--- config.mk ---
export PLATFORM = asap7
export DESIGN_NAME = param_reservation_station_flat
export DESIGN_NICKNAME = d
export VERILOG_FILES = /design/src/rtl/rs_pkg.sv /design/src/rtl/param_reservation_station_if.sv /design/src/rtl/rs_age_matrix.sv /design/src/rtl/param_reservation_station.sv /design/src/flat_wrapper.sv
export SDC_FILE = /design/constraint.sdc
export NUM_CORES = 1
export LEC_CHECK = 0
export BUFFER_PORTS_ARGS = -buffer_cell BUFx3_ASAP7_75t_R
export CAP_MARGIN = 30
export CORE_ASPECT_RATIO = 2
export CORE_MARGIN = 1.2
export CORE_UTILIZATION = 45
export CORNER = WC
export CTS_CLUSTER_SIZE = 25
export DETAILED_ROUTE_END_ITERATION = 16
export GPL_ROUTABILITY_DRIVEN = 1
export MAX_ROUTING_LAYER = M5
export PLACE_DENSITY = 0.65
export SETUP_SLACK_MARGIN = 30.0
export SYNTH_ARGS = -nofsm -noshare
export SYNTH_HDL_FRONTEND = slang
export SYNTH_SLANG_ARGS = --single-unit
--- constraint.sdc ---
# times in ps, capacitances in fF
create_clock -name clk -period 500 [get_ports clk]
set_clock_uncertainty 15 [all_clocks]
set_input_delay 100 -clock clk [delete_from_list [all_inputs] [get_ports clk]]
set_output_delay 100 -clock clk [all_outputs]
set_load 2 [all_outputs]
--- src/rtl/rs_pkg.sv ---
// Shared types and helpers for the parametrised reservation station.
// Build option: define RS_WAKEUP_BYPASS_EN to let a slot issue in the same
// cycle its last operand arrives on the CDB (see param_reservation_station).
package rs_pkg;

  // Lifecycle of one reservation-station slot.
  typedef enum logic [1:0] {
    SLOT_FREE  = 2'd0,
    SLOT_WAIT  = 2'd1,
    SLOT_READY = 2'd2
  } slot_state_e;

  // True when every slot tag TAG_BASE..TAG_BASE+NUM_ENTRIES-1 fits in TAG_W bits.
  function automatic bit tag_range_ok(input int tag_base, input int num_entries,
                                      input int tag_w);
    return (tag_base + num_entries) <= (1 << tag_w);
  endfunction

  // True when the slot count is inside the supported range.
  function automatic bit entries_ok(input int num_entries);
    return (num_entries >= 2) && (num_entries <= 16);
  endfunction

endpackage

--- src/rtl/param_reservation_station_if.sv ---
// Dispatch, CDB and issue signals of the reservation station.
// master = dispatch stage / CDB / FU side, slave = the reservation station.
interface param_reservation_station_if #(
  parameter int NUM_ENTRIES = 4,
  parameter int DATA_W      = 8,
  parameter int TAG_W       = 3
);
  localparam int OCC_W = $clog2(NUM_ENTRIES + 1);

  logic              flush;
  logic              disp_valid;
  logic              disp_ready;
  logic              disp_a_vld;
  logic [TAG_W-1:0]  disp_a_tag;
  logic [DATA_W-1:0] disp_a_data;
  logic              disp_b_vld;
  logic [TAG_W-1:0]  disp_b_tag;
  logic [DATA_W-1:0] disp_b_data;
  logic [TAG_W-1:0]  disp_alloc_tag;
  logic              cdb_valid;
  logic [TAG_W-1:0]  cdb_tag;
  logic [DATA_W-1:0] cdb_data;
  logic              issue_valid;
  logic              issue_ready;
  logic [DATA_W-1:0] issue_a;
  logic [DATA_W-1:0] issue_b;
  logic [TAG_W-1:0]  issue_tag;
  logic              full;
  logic [OCC_W-1:0]  occupancy;

  modport master (
    output flush, disp_valid, disp_a_vld, disp_a_tag, disp_a_data,
           disp_b_vld, disp_b_tag, disp_b_data, cdb_valid, cdb_tag, cdb_data,
           issue_ready,
    input  disp_ready, disp_alloc_tag, issue_valid, issue_a, issue_b,
           issue_tag, full, occupancy
  );

  modport slave (
    input  flush, disp_valid, disp_a_vld, disp_a_tag, disp_a_data,
           disp_b_vld, disp_b_tag, disp_b_data, cdb_valid, cdb_tag, cdb_data,
           issue_ready,
    output disp_ready, disp_alloc_tag, issue_valid, issue_a, issue_b,
           issue_tag, full, occupancy
  );

endinterface

--- src/rtl/rs_age_matrix.sv ---
// Age matrix: age_reg[i][j]=1 means slot i is older than slot j.
// Alloc makes a slot youngest, free clears its row/column, and the
// request vector is reduced to the one-hot oldest requester.
module rs_age_matrix #(
  parameter int N = 4
) (
  input  logic         clk,
  input  logic         rst,
  input  logic         clr,
  input  logic [N-1:0] alloc_vec,
  input  logic [N-1:0] free_vec,
  input  logic [N-1:0] req,
  output logic [N-1:0] oldest
);

  logic [N-1:0][N-1:0] age_reg;
  logic [N-1:0][N-1:0] age_next;

  // Alloc first (new slot younger than everyone), then free clears its relations.
  always_comb begin
    age_next = age_reg;
    for (int k = 0; k < N; k++) begin
      if (alloc_vec[k]) begin
        for (int j = 0; j < N; j++) begin
          age_next[k][j] = 1'b0;
          age_next[j][k] = (j != k);
        end
      end
    end
    for (int f = 0; f < N; f++) begin
      if (free_vec[f]) begin
        for (int j = 0; j < N; j++) begin
          age_next[f][j] = 1'b0;
          age_next[j][f] = 1'b0;
        end
      end
    end
  end

  // Matrix register; reset and flush both forget all ordering.
  always_ff @(posedge clk) begin
    if (rst || clr) begin
      age_reg <= '0;
    end else begin
      age_reg <= age_next;
    end
  end

  // A requester wins when it is older than every other requester.
  genvar gi;
  generate
    for (gi = 0; gi < N; gi++) begin : g_oldest
      localparam logic [N-1:0] SELF = N'(1) << gi;
      assign oldest[gi] = req[gi] && (&(age_reg[gi] | ~req | SELF));
    end
  endgenerate

endmodule

--- src/rtl/param_reservation_station.sv ---
// Parametrised reservation station: NUM_ENTRIES two-operand slots that snoop
// the CDB for pending operands and issue the oldest ready slot to one FU.
// Build option RS_WAKEUP_BYPASS_EN: select uses post-wakeup readiness and
// forwards cdb_data to issue_a/b; otherwise a woken slot issues a cycle later.
module param_reservation_station
  import rs_pkg::*;
#(
  parameter int NUM_ENTRIES = 4,
  parameter int DATA_W      = 8,
  parameter int TAG_W       = 3,
  parameter int TAG_BASE    = 0
) (
  input  logic                        clk,
  input  logic                        rst,
  param_reservation_station_if.slave  rs_if
);

  localparam int OCC_W = $clog2(NUM_ENTRIES + 1);

  generate
    if (!tag_range_ok(TAG_BASE, NUM_ENTRIES, TAG_W) || !entries_ok(NUM_ENTRIES)) begin : g_bad_cfg
      $error("param_reservation_station: invalid NUM_ENTRIES/TAG_BASE/TAG_W");
    end
  endgenerate

  // Operand width depends on the instance parameters, so it lives here.
  typedef struct packed {
    logic              vld;
    logic [TAG_W-1:0]  tag;
    logic [DATA_W-1:0] data;
  } operand_t;

  slot_state_e state_reg  [NUM_ENTRIES];
  slot_state_e state_next [NUM_ENTRIES];
  operand_t    opa_reg    [NUM_ENTRIES];
  operand_t    opa_next   [NUM_ENTRIES];
  operand_t    opb_reg    [NUM_ENTRIES];
  operand_t    opb_next   [NUM_ENTRIES];

  logic [NUM_ENTRIES-1:0] busy, a_hit, b_hit, eligible, sel;
  logic [NUM_ENTRIES-1:0] alloc_oh, alloc_vec, free_vec;
  logic [DATA_W-1:0]      a_fwd [NUM_ENTRIES];
  logic [DATA_W-1:0]      b_fwd [NUM_ENTRIES];
  operand_t               disp_a_cap, disp_b_cap;
  logic                   disp_fire, issue_fire;
  logic [OCC_W-1:0]       occ;

  // Per-slot CDB compare, readiness and forwarded operand values.
  genvar gi;
  generate
    for (gi = 0; gi < NUM_ENTRIES; gi++) begin : g_slot
      assign busy[gi]  = (state_reg[gi] != SLOT_FREE);
      assign a_hit[gi] = rs_if.cdb_valid && busy[gi] && !opa_reg[gi].vld &&
                         (opa_reg[gi].tag == rs_if.cdb_tag);
      assign b_hit[gi] = rs_if.cdb_valid && busy[gi] && !opb_reg[gi].vld &&
                         (opb_reg[gi].tag == rs_if.cdb_tag);
`ifdef RS_WAKEUP_BYPASS_EN
      assign eligible[gi] = busy[gi] && (opa_reg[gi].vld || a_hit[gi]) &&
                            (opb_reg[gi].vld || b_hit[gi]);
`else
      assign eligible[gi] = (state_reg[gi] == SLOT_READY);
`endif
      assign a_fwd[gi] = a_hit[gi] ? rs_if.cdb_data : opa_reg[gi].data;
      assign b_fwd[gi] = b_hit[gi] ? rs_if.cdb_data : opb_reg[gi].data;
    end
  endgenerate

  // Dispatched operands may be satisfied by the CDB in the same cycle.
  always_comb begin
    disp_a_cap.tag  = rs_if.disp_a_tag;
    disp_a_cap.vld  = rs_if.disp_a_vld;
    disp_a_cap.data = rs_if.disp_a_data;
    if (!rs_if.disp_a_vld && rs_if.cdb_valid && (rs_if.cdb_tag == rs_if.disp_a_tag)) begin
      disp_a_cap.vld  = 1'b1;
      disp_a_cap.data = rs_if.cdb_data;
    end
    disp_b_cap.tag  = rs_if.disp_b_tag;
    disp_b_cap.vld  = rs_if.disp_b_vld;
    disp_b_cap.data = rs_if.disp_b_data;
    if (!rs_if.disp_b_vld && rs_if.cdb_valid && (rs_if.cdb_tag == rs_if.disp_b_tag)) begin
      disp_b_cap.vld  = 1'b1;
      disp_b_cap.data = rs_if.cdb_data;
    end
  end

  // Lowest-index free slot receives the next dispatch.
  always_comb begin
    logic found;
    found                = 1'b0;
    alloc_oh             = '0;
    rs_if.disp_alloc_tag = TAG_W'(TAG_BASE);
    for (int i = 0; i < NUM_ENTRIES; i++) begin
      if (!found && !busy[i]) begin
        found                = 1'b1;
        alloc_oh[i]          = 1'b1;
        rs_if.disp_alloc_tag = TAG_W'(TAG_BASE + i);
      end
    end
  end

  assign rs_if.full        = &busy;
  assign rs_if.disp_ready  = !rs_if.full;
  assign disp_fire         = rs_if.disp_valid && rs_if.disp_ready;
  assign rs_if.issue_valid = |eligible;
  assign issue_fire        = rs_if.issue_valid && rs_if.issue_ready;
  assign alloc_vec         = alloc_oh & {NUM_ENTRIES{disp_fire}};
  assign free_vec          = sel & {NUM_ENTRIES{issue_fire}};

  rs_age_matrix #(
    .N (NUM_ENTRIES)
  ) u_age (
    .clk       (clk),
    .rst       (rst),
    .clr       (rs_if.flush),
    .alloc_vec (alloc_vec),
    .free_vec  (free_vec),
    .req       (eligible),
    .oldest    (sel)
  );

  // Output mux: OR of the one-hot selected slot, all zero when nothing issues.
  always_comb begin
    rs_if.issue_a   = '0;
    rs_if.issue_b   = '0;
    rs_if.issue_tag = '0;
    for (int i = 0; i < NUM_ENTRIES; i++) begin
      if (sel[i]) begin
        rs_if.issue_a   = rs_if.issue_a | a_fwd[i];
        rs_if.issue_b   = rs_if.issue_b | b_fwd[i];
        rs_if.issue_tag = rs_if.issue_tag | TAG_W'(TAG_BASE + i);
      end
    end
  end

  // Busy-slot count.
  always_comb begin
    occ = '0;
    for (int i = 0; i < NUM_ENTRIES; i++) begin
      occ = occ + OCC_W'(busy[i]);
    end
  end
  assign rs_if.occupancy = occ;

  // Slot next state: issue frees, busy slots wake, the allocated slot loads.
  always_comb begin
    for (int i = 0; i < NUM_ENTRIES; i++) begin
      state_next[i] = state_reg[i];
      opa_next[i]   = opa_reg[i];
      opb_next[i]   = opb_reg[i];
      if (issue_fire && sel[i]) begin
        state_next[i] = SLOT_FREE;
      end else if (busy[i]) begin
        if (a_hit[i]) begin
          opa_next[i].vld  = 1'b1;
          opa_next[i].data = rs_if.cdb_data;
        end
        if (b_hit[i]) begin
          opb_next[i].vld  = 1'b1;
          opb_next[i].data = rs_if.cdb_data;
        end
        state_next[i] = (opa_next[i].vld && opb_next[i].vld) ? SLOT_READY : SLOT_WAIT;
      end else if (alloc_vec[i]) begin
        opa_next[i]   = disp_a_cap;
        opb_next[i]   = disp_b_cap;
        state_next[i] = (disp_a_cap.vld && disp_b_cap.vld) ? SLOT_READY : SLOT_WAIT;
      end
    end
  end

  // Slot registers; flush has the same effect as reset and beats all updates.
  always_ff @(posedge clk) begin
    for (int i = 0; i < NUM_ENTRIES; i++) begin
      if (rst || rs_if.flush) begin
        state_reg[i] <= SLOT_FREE;
        opa_reg[i]   <= '0;
        opb_reg[i]   <= '0;
      end else begin
        state_reg[i] <= state_next[i];
        opa_reg[i]   <= opa_next[i];
        opb_reg[i]   <= opb_next[i];
      end
    end
  end

endmodule
--- src/flat_wrapper.sv ---
// flat-port wrapper written by rule: the top's interface ports become plain ports
module param_reservation_station_flat import rs_pkg::*;
#(
  parameter int NUM_ENTRIES = 4,
  parameter int DATA_W      = 8,
  parameter int TAG_W       = 3,
  parameter int TAG_BASE    = 0
)
  (clk, rst, rs_if_flush, rs_if_disp_valid, rs_if_disp_a_vld, rs_if_disp_a_tag, rs_if_disp_a_data, rs_if_disp_b_vld, rs_if_disp_b_tag, rs_if_disp_b_data, rs_if_cdb_valid, rs_if_cdb_tag, rs_if_cdb_data, rs_if_issue_ready, rs_if_disp_ready, rs_if_disp_alloc_tag, rs_if_issue_valid, rs_if_issue_a, rs_if_issue_b, rs_if_issue_tag, rs_if_full, rs_if_occupancy);
  param_reservation_station_if #(.NUM_ENTRIES(NUM_ENTRIES), .DATA_W(DATA_W), .TAG_W(TAG_W)) rs_if_i ();
  input  logic clk;
  input  logic rst;
  input wire logic [$bits(rs_if_i.flush)-1:0] rs_if_flush;
  input wire logic [$bits(rs_if_i.disp_valid)-1:0] rs_if_disp_valid;
  input wire logic [$bits(rs_if_i.disp_a_vld)-1:0] rs_if_disp_a_vld;
  input wire logic [$bits(rs_if_i.disp_a_tag)-1:0] rs_if_disp_a_tag;
  input wire logic [$bits(rs_if_i.disp_a_data)-1:0] rs_if_disp_a_data;
  input wire logic [$bits(rs_if_i.disp_b_vld)-1:0] rs_if_disp_b_vld;
  input wire logic [$bits(rs_if_i.disp_b_tag)-1:0] rs_if_disp_b_tag;
  input wire logic [$bits(rs_if_i.disp_b_data)-1:0] rs_if_disp_b_data;
  input wire logic [$bits(rs_if_i.cdb_valid)-1:0] rs_if_cdb_valid;
  input wire logic [$bits(rs_if_i.cdb_tag)-1:0] rs_if_cdb_tag;
  input wire logic [$bits(rs_if_i.cdb_data)-1:0] rs_if_cdb_data;
  input wire logic [$bits(rs_if_i.issue_ready)-1:0] rs_if_issue_ready;
  output wire logic [$bits(rs_if_i.disp_ready)-1:0] rs_if_disp_ready;
  output wire logic [$bits(rs_if_i.disp_alloc_tag)-1:0] rs_if_disp_alloc_tag;
  output wire logic [$bits(rs_if_i.issue_valid)-1:0] rs_if_issue_valid;
  output wire logic [$bits(rs_if_i.issue_a)-1:0] rs_if_issue_a;
  output wire logic [$bits(rs_if_i.issue_b)-1:0] rs_if_issue_b;
  output wire logic [$bits(rs_if_i.issue_tag)-1:0] rs_if_issue_tag;
  output wire logic [$bits(rs_if_i.full)-1:0] rs_if_full;
  output wire logic [$bits(rs_if_i.occupancy)-1:0] rs_if_occupancy;
  assign rs_if_i.flush = rs_if_flush;
  assign rs_if_i.disp_valid = rs_if_disp_valid;
  assign rs_if_i.disp_a_vld = rs_if_disp_a_vld;
  assign rs_if_i.disp_a_tag = rs_if_disp_a_tag;
  assign rs_if_i.disp_a_data = rs_if_disp_a_data;
  assign rs_if_i.disp_b_vld = rs_if_disp_b_vld;
  assign rs_if_i.disp_b_tag = rs_if_disp_b_tag;
  assign rs_if_i.disp_b_data = rs_if_disp_b_data;
  assign rs_if_i.cdb_valid = rs_if_cdb_valid;
  assign rs_if_i.cdb_tag = rs_if_cdb_tag;
  assign rs_if_i.cdb_data = rs_if_cdb_data;
  assign rs_if_i.issue_ready = rs_if_issue_ready;
  assign rs_if_disp_ready = rs_if_i.disp_ready;
  assign rs_if_disp_alloc_tag = rs_if_i.disp_alloc_tag;
  assign rs_if_issue_valid = rs_if_i.issue_valid;
  assign rs_if_issue_a = rs_if_i.issue_a;
  assign rs_if_issue_b = rs_if_i.issue_b;
  assign rs_if_issue_tag = rs_if_i.issue_tag;
  assign rs_if_full = rs_if_i.full;
  assign rs_if_occupancy = rs_if_i.occupancy;
  param_reservation_station #(.NUM_ENTRIES(NUM_ENTRIES), .DATA_W(DATA_W), .TAG_W(TAG_W), .TAG_BASE(TAG_BASE)) u_core (.clk(clk), .rst(rst), .rs_if(rs_if_i));
endmodule
-- Word-level counts from Yosys, hierarchy flattened
Memory sizes are Yosys's and may differ from the RTL's.
Cells that the tools add are included.
- flip-flop bits (word level): 12
- RAM bits: 104
- word-level logic and storage cells: 283
- memories: 3
- $add $sub $neg: 3
- equality and inequality tests: 14
- multiplexer cells: 139
- bitwise logic cells: 25
- reduce and logical (&&, ||, !) cells: 87
- memories (name ; depth ; width ; rd ports ; clocked after Yosys merged registers in ; wr ports ; line ; RTL):
    u_core.opa_reg ; 4 ; 12 ; 4 ; 0 ; 4 ; param_reservation_station.sv:35 ; operand_t opa_reg [NUM_ENTRIES];
    u_core.opb_reg ; 4 ; 12 ; 4 ; 0 ; 4 ; param_reservation_station.sv:37 ; operand_t opb_reg [NUM_ENTRIES];
    u_core.state_reg ; 4 ; 2 ; 4 ; 0 ; 4 ; param_reservation_station.sv:33 ; slot_state_e state_reg [NUM_ENTRIES];
- operators by type and width (operator ; count):
    $mux 12 ; 24
    $mux 8 ; 26
    $mux 1 ; 53
    $or 8x8->8 ; 6
    $mux 2 ; 23
    $logic_and 1x1->1 ; 42
    $eq 3x3->1 ; 10
    $mux 3 ; 10
    $reduce_or 4->1 ; 7
    $reduce_bool 2->1 ; 10
    $reduce_or 3->1 ; 6
    $logic_not 1->1 ; 16
    $or 1x1->1 ; 12
    $or 4x4->4 ; 3
    $reduce_and 3->1 ; 4
    $and 4x4->4 ; 2
    $eq 2x2->1 const B ; 4
    $mux 4 ; 2
    $add 3x1->3 ; 2
    $mux 5 ; 1
    $not 4->4 ; 1
    $reduce_and 4->1 ; 1
    $or 3x3->3 ; 1
    $add 1x1->2 ; 1
    $logic_or 1x1->1 ; 1

-- Depth between registers and ports, before layout
Gate-level depths: netlist (run 1).
An unclocked memory read counts as a cell.
- word-level depth: 16
- mapped depth: 10
- gate-level depth less buffers: 7

-- Hierarchy
From an unflattened synthesis (run 1), not the netlist that was laid out.
- cell total of the unflattened synthesis: 981
- area, all modules: 119.789 um^2
- modules (own cells, without submodules) (module ; instances ; cells each ; area an instance (um^2)):
    param_reservation_station ; 1 ; 928 ; 111.741
    rs_age_matrix ; 1 ; 53 ; 8.048

-- Least setup slack after synthesis (run 1)
No wires, ideal clock.
- kind: in2out
- start point: in rs_if_cdb_tag[0]
- end point: out rs_if_issue_b[6]
- arrival: 441.1 ps
- path slack: -56.1 ps
- cell stages on the path: 7
- cell sequence: XNOR2x2 > OR3x1 > OR4x1 > BUFx3 > BUFx2 > OA211x2 > OR3x1
- word-level cells in the longest chain between the ends: 10
- ends and longest elaborated chain (what ; line ; RTL):
    from (decl) ; flat_wrapper.sv:22 ; input wire logic [$bits(rs_if_i.cdb_tag)-1:0] rs_if_cdb_tag;
    $eq 3x3->1 ; param_reservation_station.sv:56 ; (opb_reg[gi].tag == rs_if.cdb_tag);
    $logic_and 1x1->1 ; param_reservation_station.sv:55 ; assign b_hit[gi] = rs_if.cdb_valid && busy[gi] && !opb_reg[gi].vld &&
    $mux 8 ; param_reservation_station.sv:64 ; assign b_fwd[gi] = b_hit[gi] ? rs_if.cdb_data : opb_reg[gi].data;
    $mux 8 ; param_reservation_station.sv:127 ; if (sel[i]) begin
    $or 8x8->8 ; param_reservation_station.sv:129 ; rs_if.issue_b = rs_if.issue_b | b_fwd[i];
    $mux 8 ; param_reservation_station.sv:127 ;
    $or 8x8->8 ; param_reservation_station.sv:129 ;
    $mux 8 ; param_reservation_station.sv:127 ;
    $or 8x8->8 ; param_reservation_station.sv:129 ;
    $mux 8 (*) ; param_reservation_station.sv:127 ;
    to (decl) ; flat_wrapper.sv:29 ; output wire logic [$bits(rs_if_i.issue_b)-1:0] rs_if_issue_b;
Mark *: on every way between the ends. The rest lies on a longest branch, timed or not.

==> qor.yml, run 1 <==
critical_path:
  path_cells: "XNOR2x2, OR3x1, OR4x1, BUFx6f, OR2x2, AO32x1, AO221x1, BUFx3"
  crit_fanout: 13
  critical-path-top-delay-family: "simple AND/OR/NAND/NOR gates"
  worst_path_max_delay_cell: "DFFHQNx1"
  end_kind: "output pin"
  startpoint_type: "register"
  cp.required_ps: 385
  critPathArrivalTime_ps: 584
  cpPeakStageDelay_ps: 86
  crit_buf_inv: 2
  critical_path_class: "register to output pin"
clocking:
  clock_latency_ps: 116
  cts.sink_count: 116
  h-tree-depth: 4
  cts_buffers: 17
  cts_hold_buf: 0
  clkTransAtPathRegs_ps: 18
  cts_buffer_depth: 2
  cts_root_buf: "BUFx8"
  cts_tree: "done"
global_route:
  grt_max_degree: 94
  grt_pass1_wl_um: 5030
  grt_pass1_vias: 8738
  grt-ovfl-total: 0
  grt_usage_pct: 15.4
sta:
  fin_ws_ps: -199
  maxSlewHeadroom_pct: 24.7
  fin_tns_setup_ps: -6191
  finalCritPeriodShare_pct: 140
  max_freq_mhz: 1430
  drv_slew: 0
  min_period_ps: 699
  hold_viol: 0
  rsz0062_at_grt: "true"
  worst_pin_slew_ps: 241
  setup_violations: 97
drt:
  viasPerCell: 7.89
  drt_iter0_markers: 308
  routedWlPerCell_um: 2.82
  final_antenna_net_count: 0
  vias: 9928
  drt_pass1_iterations: 7
  route.detailed.drc: 0
  wl_um: 3560
finish:
  drive_gt1_share_pct: 51.6
  fin_nets: 1120
  n_antenna_cell: 0
  syn2layout_area_growth_pct: 24.1
  final_common_cell: "OA211x2"
  mostFrequentLayoutCells: "OA211x2 (120), DFFHQNx1 (116), BUFx3 (98)"
  layoutNonFillerInstCount: 1259
outcome:
  violations: "negative setup slack"
  status: "complete, but fails checks"
synth:
  syn_inst: 967
  synth.distinct_cells: 43
  ys.flop_type: "DFFHQNx1"
  yosysSeqAreaShare_pct: 28.7
  synth-async-reset-ratio_pct: 0
  syn_avg_cell_area_um2: 0.122
  ys_warn_count: 1
  synth-seq-cells: 116
  syn_area_um2: 118
power:
  power.leakage_nw: 2430
  power.density_mw_per_mm2: 4610
  finalPower_mw: 0.675
  vdd_ir_drop_max_mv: 2.83
die:
  rows: 84
  die_x_um: 13.9
  ios: 69
  start_util_pct: 45.7
  fp.dieArea_um2: 350
  core_um2: 258
  die_h_um: 25.3
placement:
  globalplace.congestion: 0.715
  hpwl_um: 2410
  placedCellCount: 1171
  io_buffers: 66
flow_run:
  cap_violations: 0
worst_hold_path:
  hp-class: "primary input to register"
-- stage by stage --
stage	area, um^2	hold WS, ps	worst slack (ps)	util [%]
floorplan	120	67.0	-29.2	-
global placement	128	70.6	-110	49.3
detailed placement	128	70.0	-111	49.3
CTS	142	25.0	-195	54.9
global route	146	23.3	-206	56.7
finish	146	28.5	-199	56.7
-- cell type report --
class / count / area [um^2]
fill: 1362 / 112
multi-input combinational: 617 / 68.9
sequential: 116 / 33.8
timing repair buffer: 264 / 27.9
clock buffer: 29 / 7.65
tap: 168 / 4.90
inverter: 59 / 2.78
clock inverter: 3 / 0.219
timing repair inverter: 1 / 0.117
tie: 2 / 0.0875
-- kinds of logic (layout without fill, tap and decap cells) --
group | Yosys count | after routing | share of synthesized area (%)
DFF | 116 | 116 | 28.7
AOI/OAI and AO/OA | 335 | 335 | 32.6
adders and majority gates | 1 | 1 | 0.173
and+or+nand+nor | 244 | 244 | 19.0
other | 1 | 2 | 0.0371
buffers and inverters | 233 | 356 | 14.4
xor gates and xnor gates | 37 | 37 | 5.10
-- worst paths after layout --
kind / cells after the start / endpoint / slack, ps / start
max reg2reg: 12 / u_core.opb_reg[3][4] / -80 / u_core.state_reg[0][3]
max: 8 / rs_if_issue_a[5] / -199 / u_core.opa_reg[1][20]
min: 2 / u_core.opa_reg[1][20] / 29 / rs_if_disp_a_tag[0]
min reg2reg: 1 / u_core.u_age.age_reg[9] / 70 / u_core.u_age.age_reg[9]
-- power breakdown --
part,leakage [nW],internal [mW],switching [mW]
combinational,1960,0.0421,0.0421
clock,167,0.255,0.108
sequential,296,0.224,0.00247
total,2430,0.520,0.152
-- layer usage --
metal	global-route usage [%]	vias up	wire length (um)
M4	2.68	132	328
M6	-	0	0
M2	22.4	5445	1080
M1	-	3625	-
M7	-	-	0
M5	3.90	0	156
M3	27.9	726	2000
-- Yosys cell counts (14+ instances only) --
cell | number | area, um^2
OA211x2 | 120 | 14.0
BUFx2 | 119 | 8.68
DFFHQNx1 | 116 | 33.8
NAND2x1 | 103 | 9.01
AO21x1 | 86 | 7.52
AND3x1 | 60 | 5.25
INVx1 | 57 | 2.49
BUFx3 | 41 | 3.59
AO221x1 | 32 | 4.67
OA21x2 | 26 | 2.65
AND2x2 | 25 | 2.19
AO22x1 | 20 | 2.62
AO32x1 | 19 | 2.22
XOR2x2 | 19 | 3.05
OR2x2 | 14 | 1.22
-- what timing repair did --
item                                    CTS  global route
gates cloned                              9             5
endpoints found under the setup margin  120           127
pin swaps                                20            34
setup buffers                            26            18
gates resized for setup                 105            73
Power figures use the tool's default switching activity.
==> run 2: changes to the inputs <==
ABC_AREA = 1   (was unset)
PLACE_DENSITY = 0.62   (was 0.65)
clock period = 725 ps   (was 500 ps; I/O delays follow)
==> qor.yml, run 2 <==
critical_path:
  cpPeakStageDelay_ps: 102
  path_cells: "BUFx3, NAND2x2, BUFx6f, XNOR2x2, FAx1, XNOR2x2, BUFx3"
  cp.required_ps: 565
  critPathArrivalTime_ps: 522
  startpoint: "u_core.state_reg[0][2]"
  worst-r2r-setup-slack_ps: 119
  crit_fanout: 6
  startpoint_type: "register"
  critical_path_class: "register to output pin"
  end_kind: "output pin"
  worst_path_max_delay_cell: "DFFHQNx2"
  reg2regPathDepth: 10
  worstReg2RegEnd: "u_core.opb_reg[3][2]"
  rr_startpoint: "u_core.state_reg[0][1]"
  critPathCapture: "rs_if_occupancy[1]"
drt:
  wl_um: 4030
  route.detailed.drc: 0
  viasPerCell: 7.30
  final_antenna_net_count: 0
  drt_iter0_markers: 131
  routedWlPerCell_um: 2.58
  drt_pass1_iterations: 4
  vias: 11400
die:
  die_h_um: 28.2
  die_x_um: 15.3
  fp.dieArea_um2: 432
  core_um2: 330
  ios: 69
  start_util_pct: 45.5
  rows: 95
sta:
  rsz0062_at_grt: "true"
  drv_slew: 0
  setup_violations: 0
  holdWs_ps: 62.5
  finalCritPeriodShare_pct: 94.1
  min_period_ps: 682
  worst_pin_slew_ps: 287
  max_freq_mhz: 1470
  maxSlewHeadroom_pct: 10.2
  hold_viol: 0
  fin_tns_setup_ps: 0
finish:
  mostFrequentLayoutCells: "AOI21x1 (248), NAND2x1 (191), OAI21x1 (170)"
  fin_nets: 1400
  drive_gt1_share_pct: 20.5
  n_fill_cell: 1814
  final_common_cell: "AOI21x1"
  stdcell_area_um2: 174
  layoutNonFillerInstCount: 1561
  n_antenna_cell: 0
  syn2layout_area_growth_pct: 16.0
clocking:
  cts_buffer_depth: 2
  cts_hold_buf: 0
  cts_buffers: 17
  cts.sink_count: 116
  clkTransAtPathRegs_ps: 18
  clock_latency_ps: 116
  cts_tree: "done"
  cts_root_buf: "BUFx8"
  h-tree-depth: 4
synth:
  synth-seq-cells: 116
  syn_area_um2: 150
  synth.distinct_cells: 32
  ys_top_cells_by_count: "AOI21x1 (248), NAND2x1 (195), OAI21x1 (170)"
  synth.area.top_cells: "DFFHQNx1 (23%), AOI21x1 (19%), OAI21x1 (13%)"
  syn_avg_cell_area_um2: 0.120
  ys_warn_count: 1
  synth_top_area_cell: "DFFHQNx1"
  synth-async-reset-ratio_pct: 0
  yosys.area.top_type_share_pct: 22.6
  ys.flop_type: "DFFHQNx1"
  syn_inst: 1244
  post-synth-top-count-cell: "AOI21x1"
  yosysSeqAreaShare_pct: 22.6
power:
  power.leakage_nw: 2090
  vdd_ir_drop_max_mv: 1.33
  power.density_mw_per_mm2: 2980
worst_hold_path:
  hp-class: "primary input to register"
  hp-start: "rs_if_disp_a_tag[2]"
  min_path_cells: 3
placement:
  placedCellCount: 1489
  hpwl_um: 3090
  post_dp_cell_area_um2: 160
  io_buffers: 66
  globalplace.congestion: 0.683
outcome:
  status: "finished, final reports clean"
global_route:
  grt_pass1_wl_um: 6070
  grt-ovfl-total: 0
  grt_max_degree: 44
  grt_usage_pct: 15.2
  grt_pass1_vias: 10500
flow_run:
  cap_violations: 0
## run 2: how the worst min path moves through the flow
stage,endpoint,slack (ps)
3_3_place_gp,u_core.opb_reg[1][8],66
2_1_floorplan,u_core.opa_reg[0][20],64
4_1_cts,u_core.opa_reg[1][10],57
5_1_grt,u_core.opa_reg[1][10],62
6_report,u_core.opa_reg[1][10],62
3_5_place_dp,u_core.opb_reg[1][8],67
## run 2: cell type report
| cell class | count | area [um^2] | area share (%) |
|---|---|---|---|
| Inverter | 142 | 6.49 | 3.73 |
| Tie cell | 2 | 0.0875 | 0.0503 |
| Sequential cell | 116 | 33.9 | 19.5 |
| Tap cell | 190 | 5.54 | 3.19 |
| Multi-Input combinational cell | 919 | 105 | 60.2 |
| Clock inverter | 4 | 0.321 | 0.185 |
| Timing Repair Buffer | 160 | 14.1 | 8.13 |
| Clock buffer | 28 | 8.73 | 5.02 |
## run 2: cell families after synthesis
family / synth area share [%]
xor gates and xnor gates: 3.00
DFF: 22.6
AOI/OAI and AO/OA: 36.0
and+or+nand+nor: 30.3
other: 0.0292
buffers and inverters: 8.02
adders and majority gates: 0.136
## run 2: metal layers
layer / vias to the layer above / part of all wire, % / wire length (um) / track usage [%]
M1: 4359 / - / - / -
M2: 6451 / 33 / 1340 / 22.9
M3: 506 / 59 / 2360 / 28.3
M4: 72 / 6.4 / 258 / 2.06
M5: 0 / 1.7 / 69 / 2.03
M6: 0 / 0 / 0 / -
M7: - / 0 / 0 / -
## run 2: worst max-delay path, delay by kind of cell, from the launching register on
kind | cells | cell delay (ps)
buffers and inverters | 3 | 111
and+or+nand+nor | 1 | 36
adders and majority gates | 1 | 36
xor gates and xnor gates | 2 | 121
DFF | 1 | 102
## run 2: timing repair
item,CTS,global route
endpoints found under the setup margin,22,17
pin swaps,6,16
hold endpoints to repair,0,0
gates resized for setup,19,11
setup buffers,26,14
## run 2: metrics by stage
step	setup slack [ps]	power (mW)	util (%)
floorplan	67.0	0.218	-
global placement	43.0	0.233	48.6
detailed placement	36.9	0.233	48.6
CTS	32.7	0.518	52.3
global route	27.1	0.528	52.7
finish	43.1	0.518	52.7
## run 2: report_power, final
| part | internal, mW | switching [mW] | leakage [nW] | total, mW |
|---|---|---|---|---|
| sequential | 0.154 | 0.00152 | 297 | 0.156 |
| combinational | 0.0222 | 0.0512 | 1600 | 0.0750 |
| clock | 0.207 | 0.0801 | 196 | 0.287 |
==> run 3: changes to the inputs <==
CORE_MARGIN = unset   (was 1.2)
CTS_BUF_LIST = BUFx16f_ASAP7_75t_R   (was unset)
==> qor.yml, run 3 (same netlist as run 2, synthesis figures left out) <==
outcome:
  status: "finished, final reports clean"
sta:
  rsz0062_at_grt: "false"
  fin_tns_setup_ps: 0
  finalCritPeriodShare_pct: 92.6
  holdWs_ps: 65.9
  maxSlewHeadroom_pct: 5.91
  worst_pin_slew_ps: 301
  drv_slew: 0
  fin_ws_ps: 53.6
  setup_violations: 0
  min_period_ps: 671
  hold_viol: 0
  max_freq_mhz: 1490
clocking:
  cts_buffer_depth: 2
  cts_hold_buf: 0
  cts_tree: "done"
  clkTransAtPathRegs_ps: 15
  h-tree-depth: 4
  clock_latency_ps: 85
  cts.sink_count: 116
  cts_buffers: 17
  cts_root_buf: "BUFx16f"
die:
  fp.dieArea_um2: 414
  die_x_um: 14.9
  rows: 95
  die_h_um: 27.8
  start_util_pct: 45.5
  core_um2: 330
  ios: 69
critical_path:
  cpPeakStageDelay_ps: 114
  end_kind: "output pin"
  crit_fanout: 10
  worst_path_max_delay_cell: "DFFHQNx2"
  critical_path_class: "register to output pin"
  startpoint_type: "register"
  critPathArrivalTime_ps: 511
  cp.required_ps: 565
  path_cells: "NAND2x2, BUFx3, XNOR2x2, FAx1, XNOR2x2, BUFx3"
drt:
  wl_m2_um: 1300
  vias: 11000
  drt_pass1_iterations: 4
  wl_um: 3850
  viasPerCell: 7.16
  routedWlPerCell_um: 2.50
  route.detailed.drc: 0
  wl_m4_um: 273
  final_antenna_net_count: 0
  m3WireLength_um: 2190
  drt_iter0_markers: 203
global_route:
  grt-ovfl-total: 0
  grt_pass1_wl_um: 5870
  grt_max_degree: 53
  grt_usage_pct: 15.2
  grt_pass1_vias: 10400
finish:
  n_antenna_cell: 0
  final_common_cell: "AOI21x1"
  layoutNonFillerInstCount: 1538
  fin_nets: 1377
  mostFrequentLayoutCells: "AOI21x1 (248), NAND2x1 (191), OAI21x1 (170)"
  stdcell_area_um2: 169
  drive_gt1_share_pct: 18.5
  syn2layout_area_growth_pct: 12.8
  final_util_pct: 51.3
power:
  power.leakage_nw: 1960
  finalPower_mw: 0.448
  power.density_mw_per_mm2: 2650
  vdd_ir_drop_max_mv: 1.45
placement:
  post_dp_cell_area_um2: 160
  placedCellCount: 1487
  globalplace.congestion: 0.671
  hpwl_um: 2980
  pre_cts_ws_ps: 45.7
  io_buffers: 66
flow_run:
  cap_violations: 0
worst_hold_path:
  hp-class: "register to register"
## run 3: path summary, 6_finish.rpt
| path | start | end | slack (ps) | cells after the start |
|---|---|---|---|---|
| max | u_core.state_reg[0][2] | rs_if_occupancy[1] | 54 | 6 |
| min | u_core.opa_reg[0][20] | u_core.opa_reg[0][20] | 66 | 1 |
| max reg2reg | u_core.state_reg[0][1] | u_core.opb_reg[3][4] | 87 | 11 |
| min reg2reg | u_core.opa_reg[0][20] | u_core.opa_reg[0][20] | 66 | 1 |
## run 3: critical path, delay by kind of cell (launching register included)
| kind | cells | cell delay (ps) |
|---|---|---|
| adders and majority gates | 1 | 37 |
| xor gates and xnor gates | 2 | 134 |
| DFF | 1 | 114 |
| buffers and inverters | 2 | 93 |
| and+or+nand+nor | 1 | 46 |
## run 3: routing by layer
metal	share of wire [%]	GRT usage, %
M5	2.1	2.50
M3	57	27.7
M6	0	-
M4	7.1	2.23
M7	0	-
M2	34	23.2
## run 3: area by class of cell
type	instances	area, um^2
Inverter	142	6.46
Tap cell	190	5.54
Tie cell	2	0.0875
Clock buffer	19	6.09
Timing Repair Buffer	137	11.8
Clock inverter	13	0.758
Fill cell	1836	161
Sequential cell	116	33.9
Multi-Input combinational cell	919	104
## run 3: power breakdown
group	leakage (nW)	switching, mW	total [mW]	internal [mW]
Sequential	296	0.00145	0.156	0.155
Combinational	1520	0.0504	0.0734	0.0215
Clock	144	0.0744	0.218	0.143
Total	1960	0.126	0.448	0.319
## run 3: timing repair
item                       4_1_cts  5_1_grt
gates resized for setup         12        5
setup buffers                   13        6
pin swaps                        2        0
setup endpoints to repair       20       16
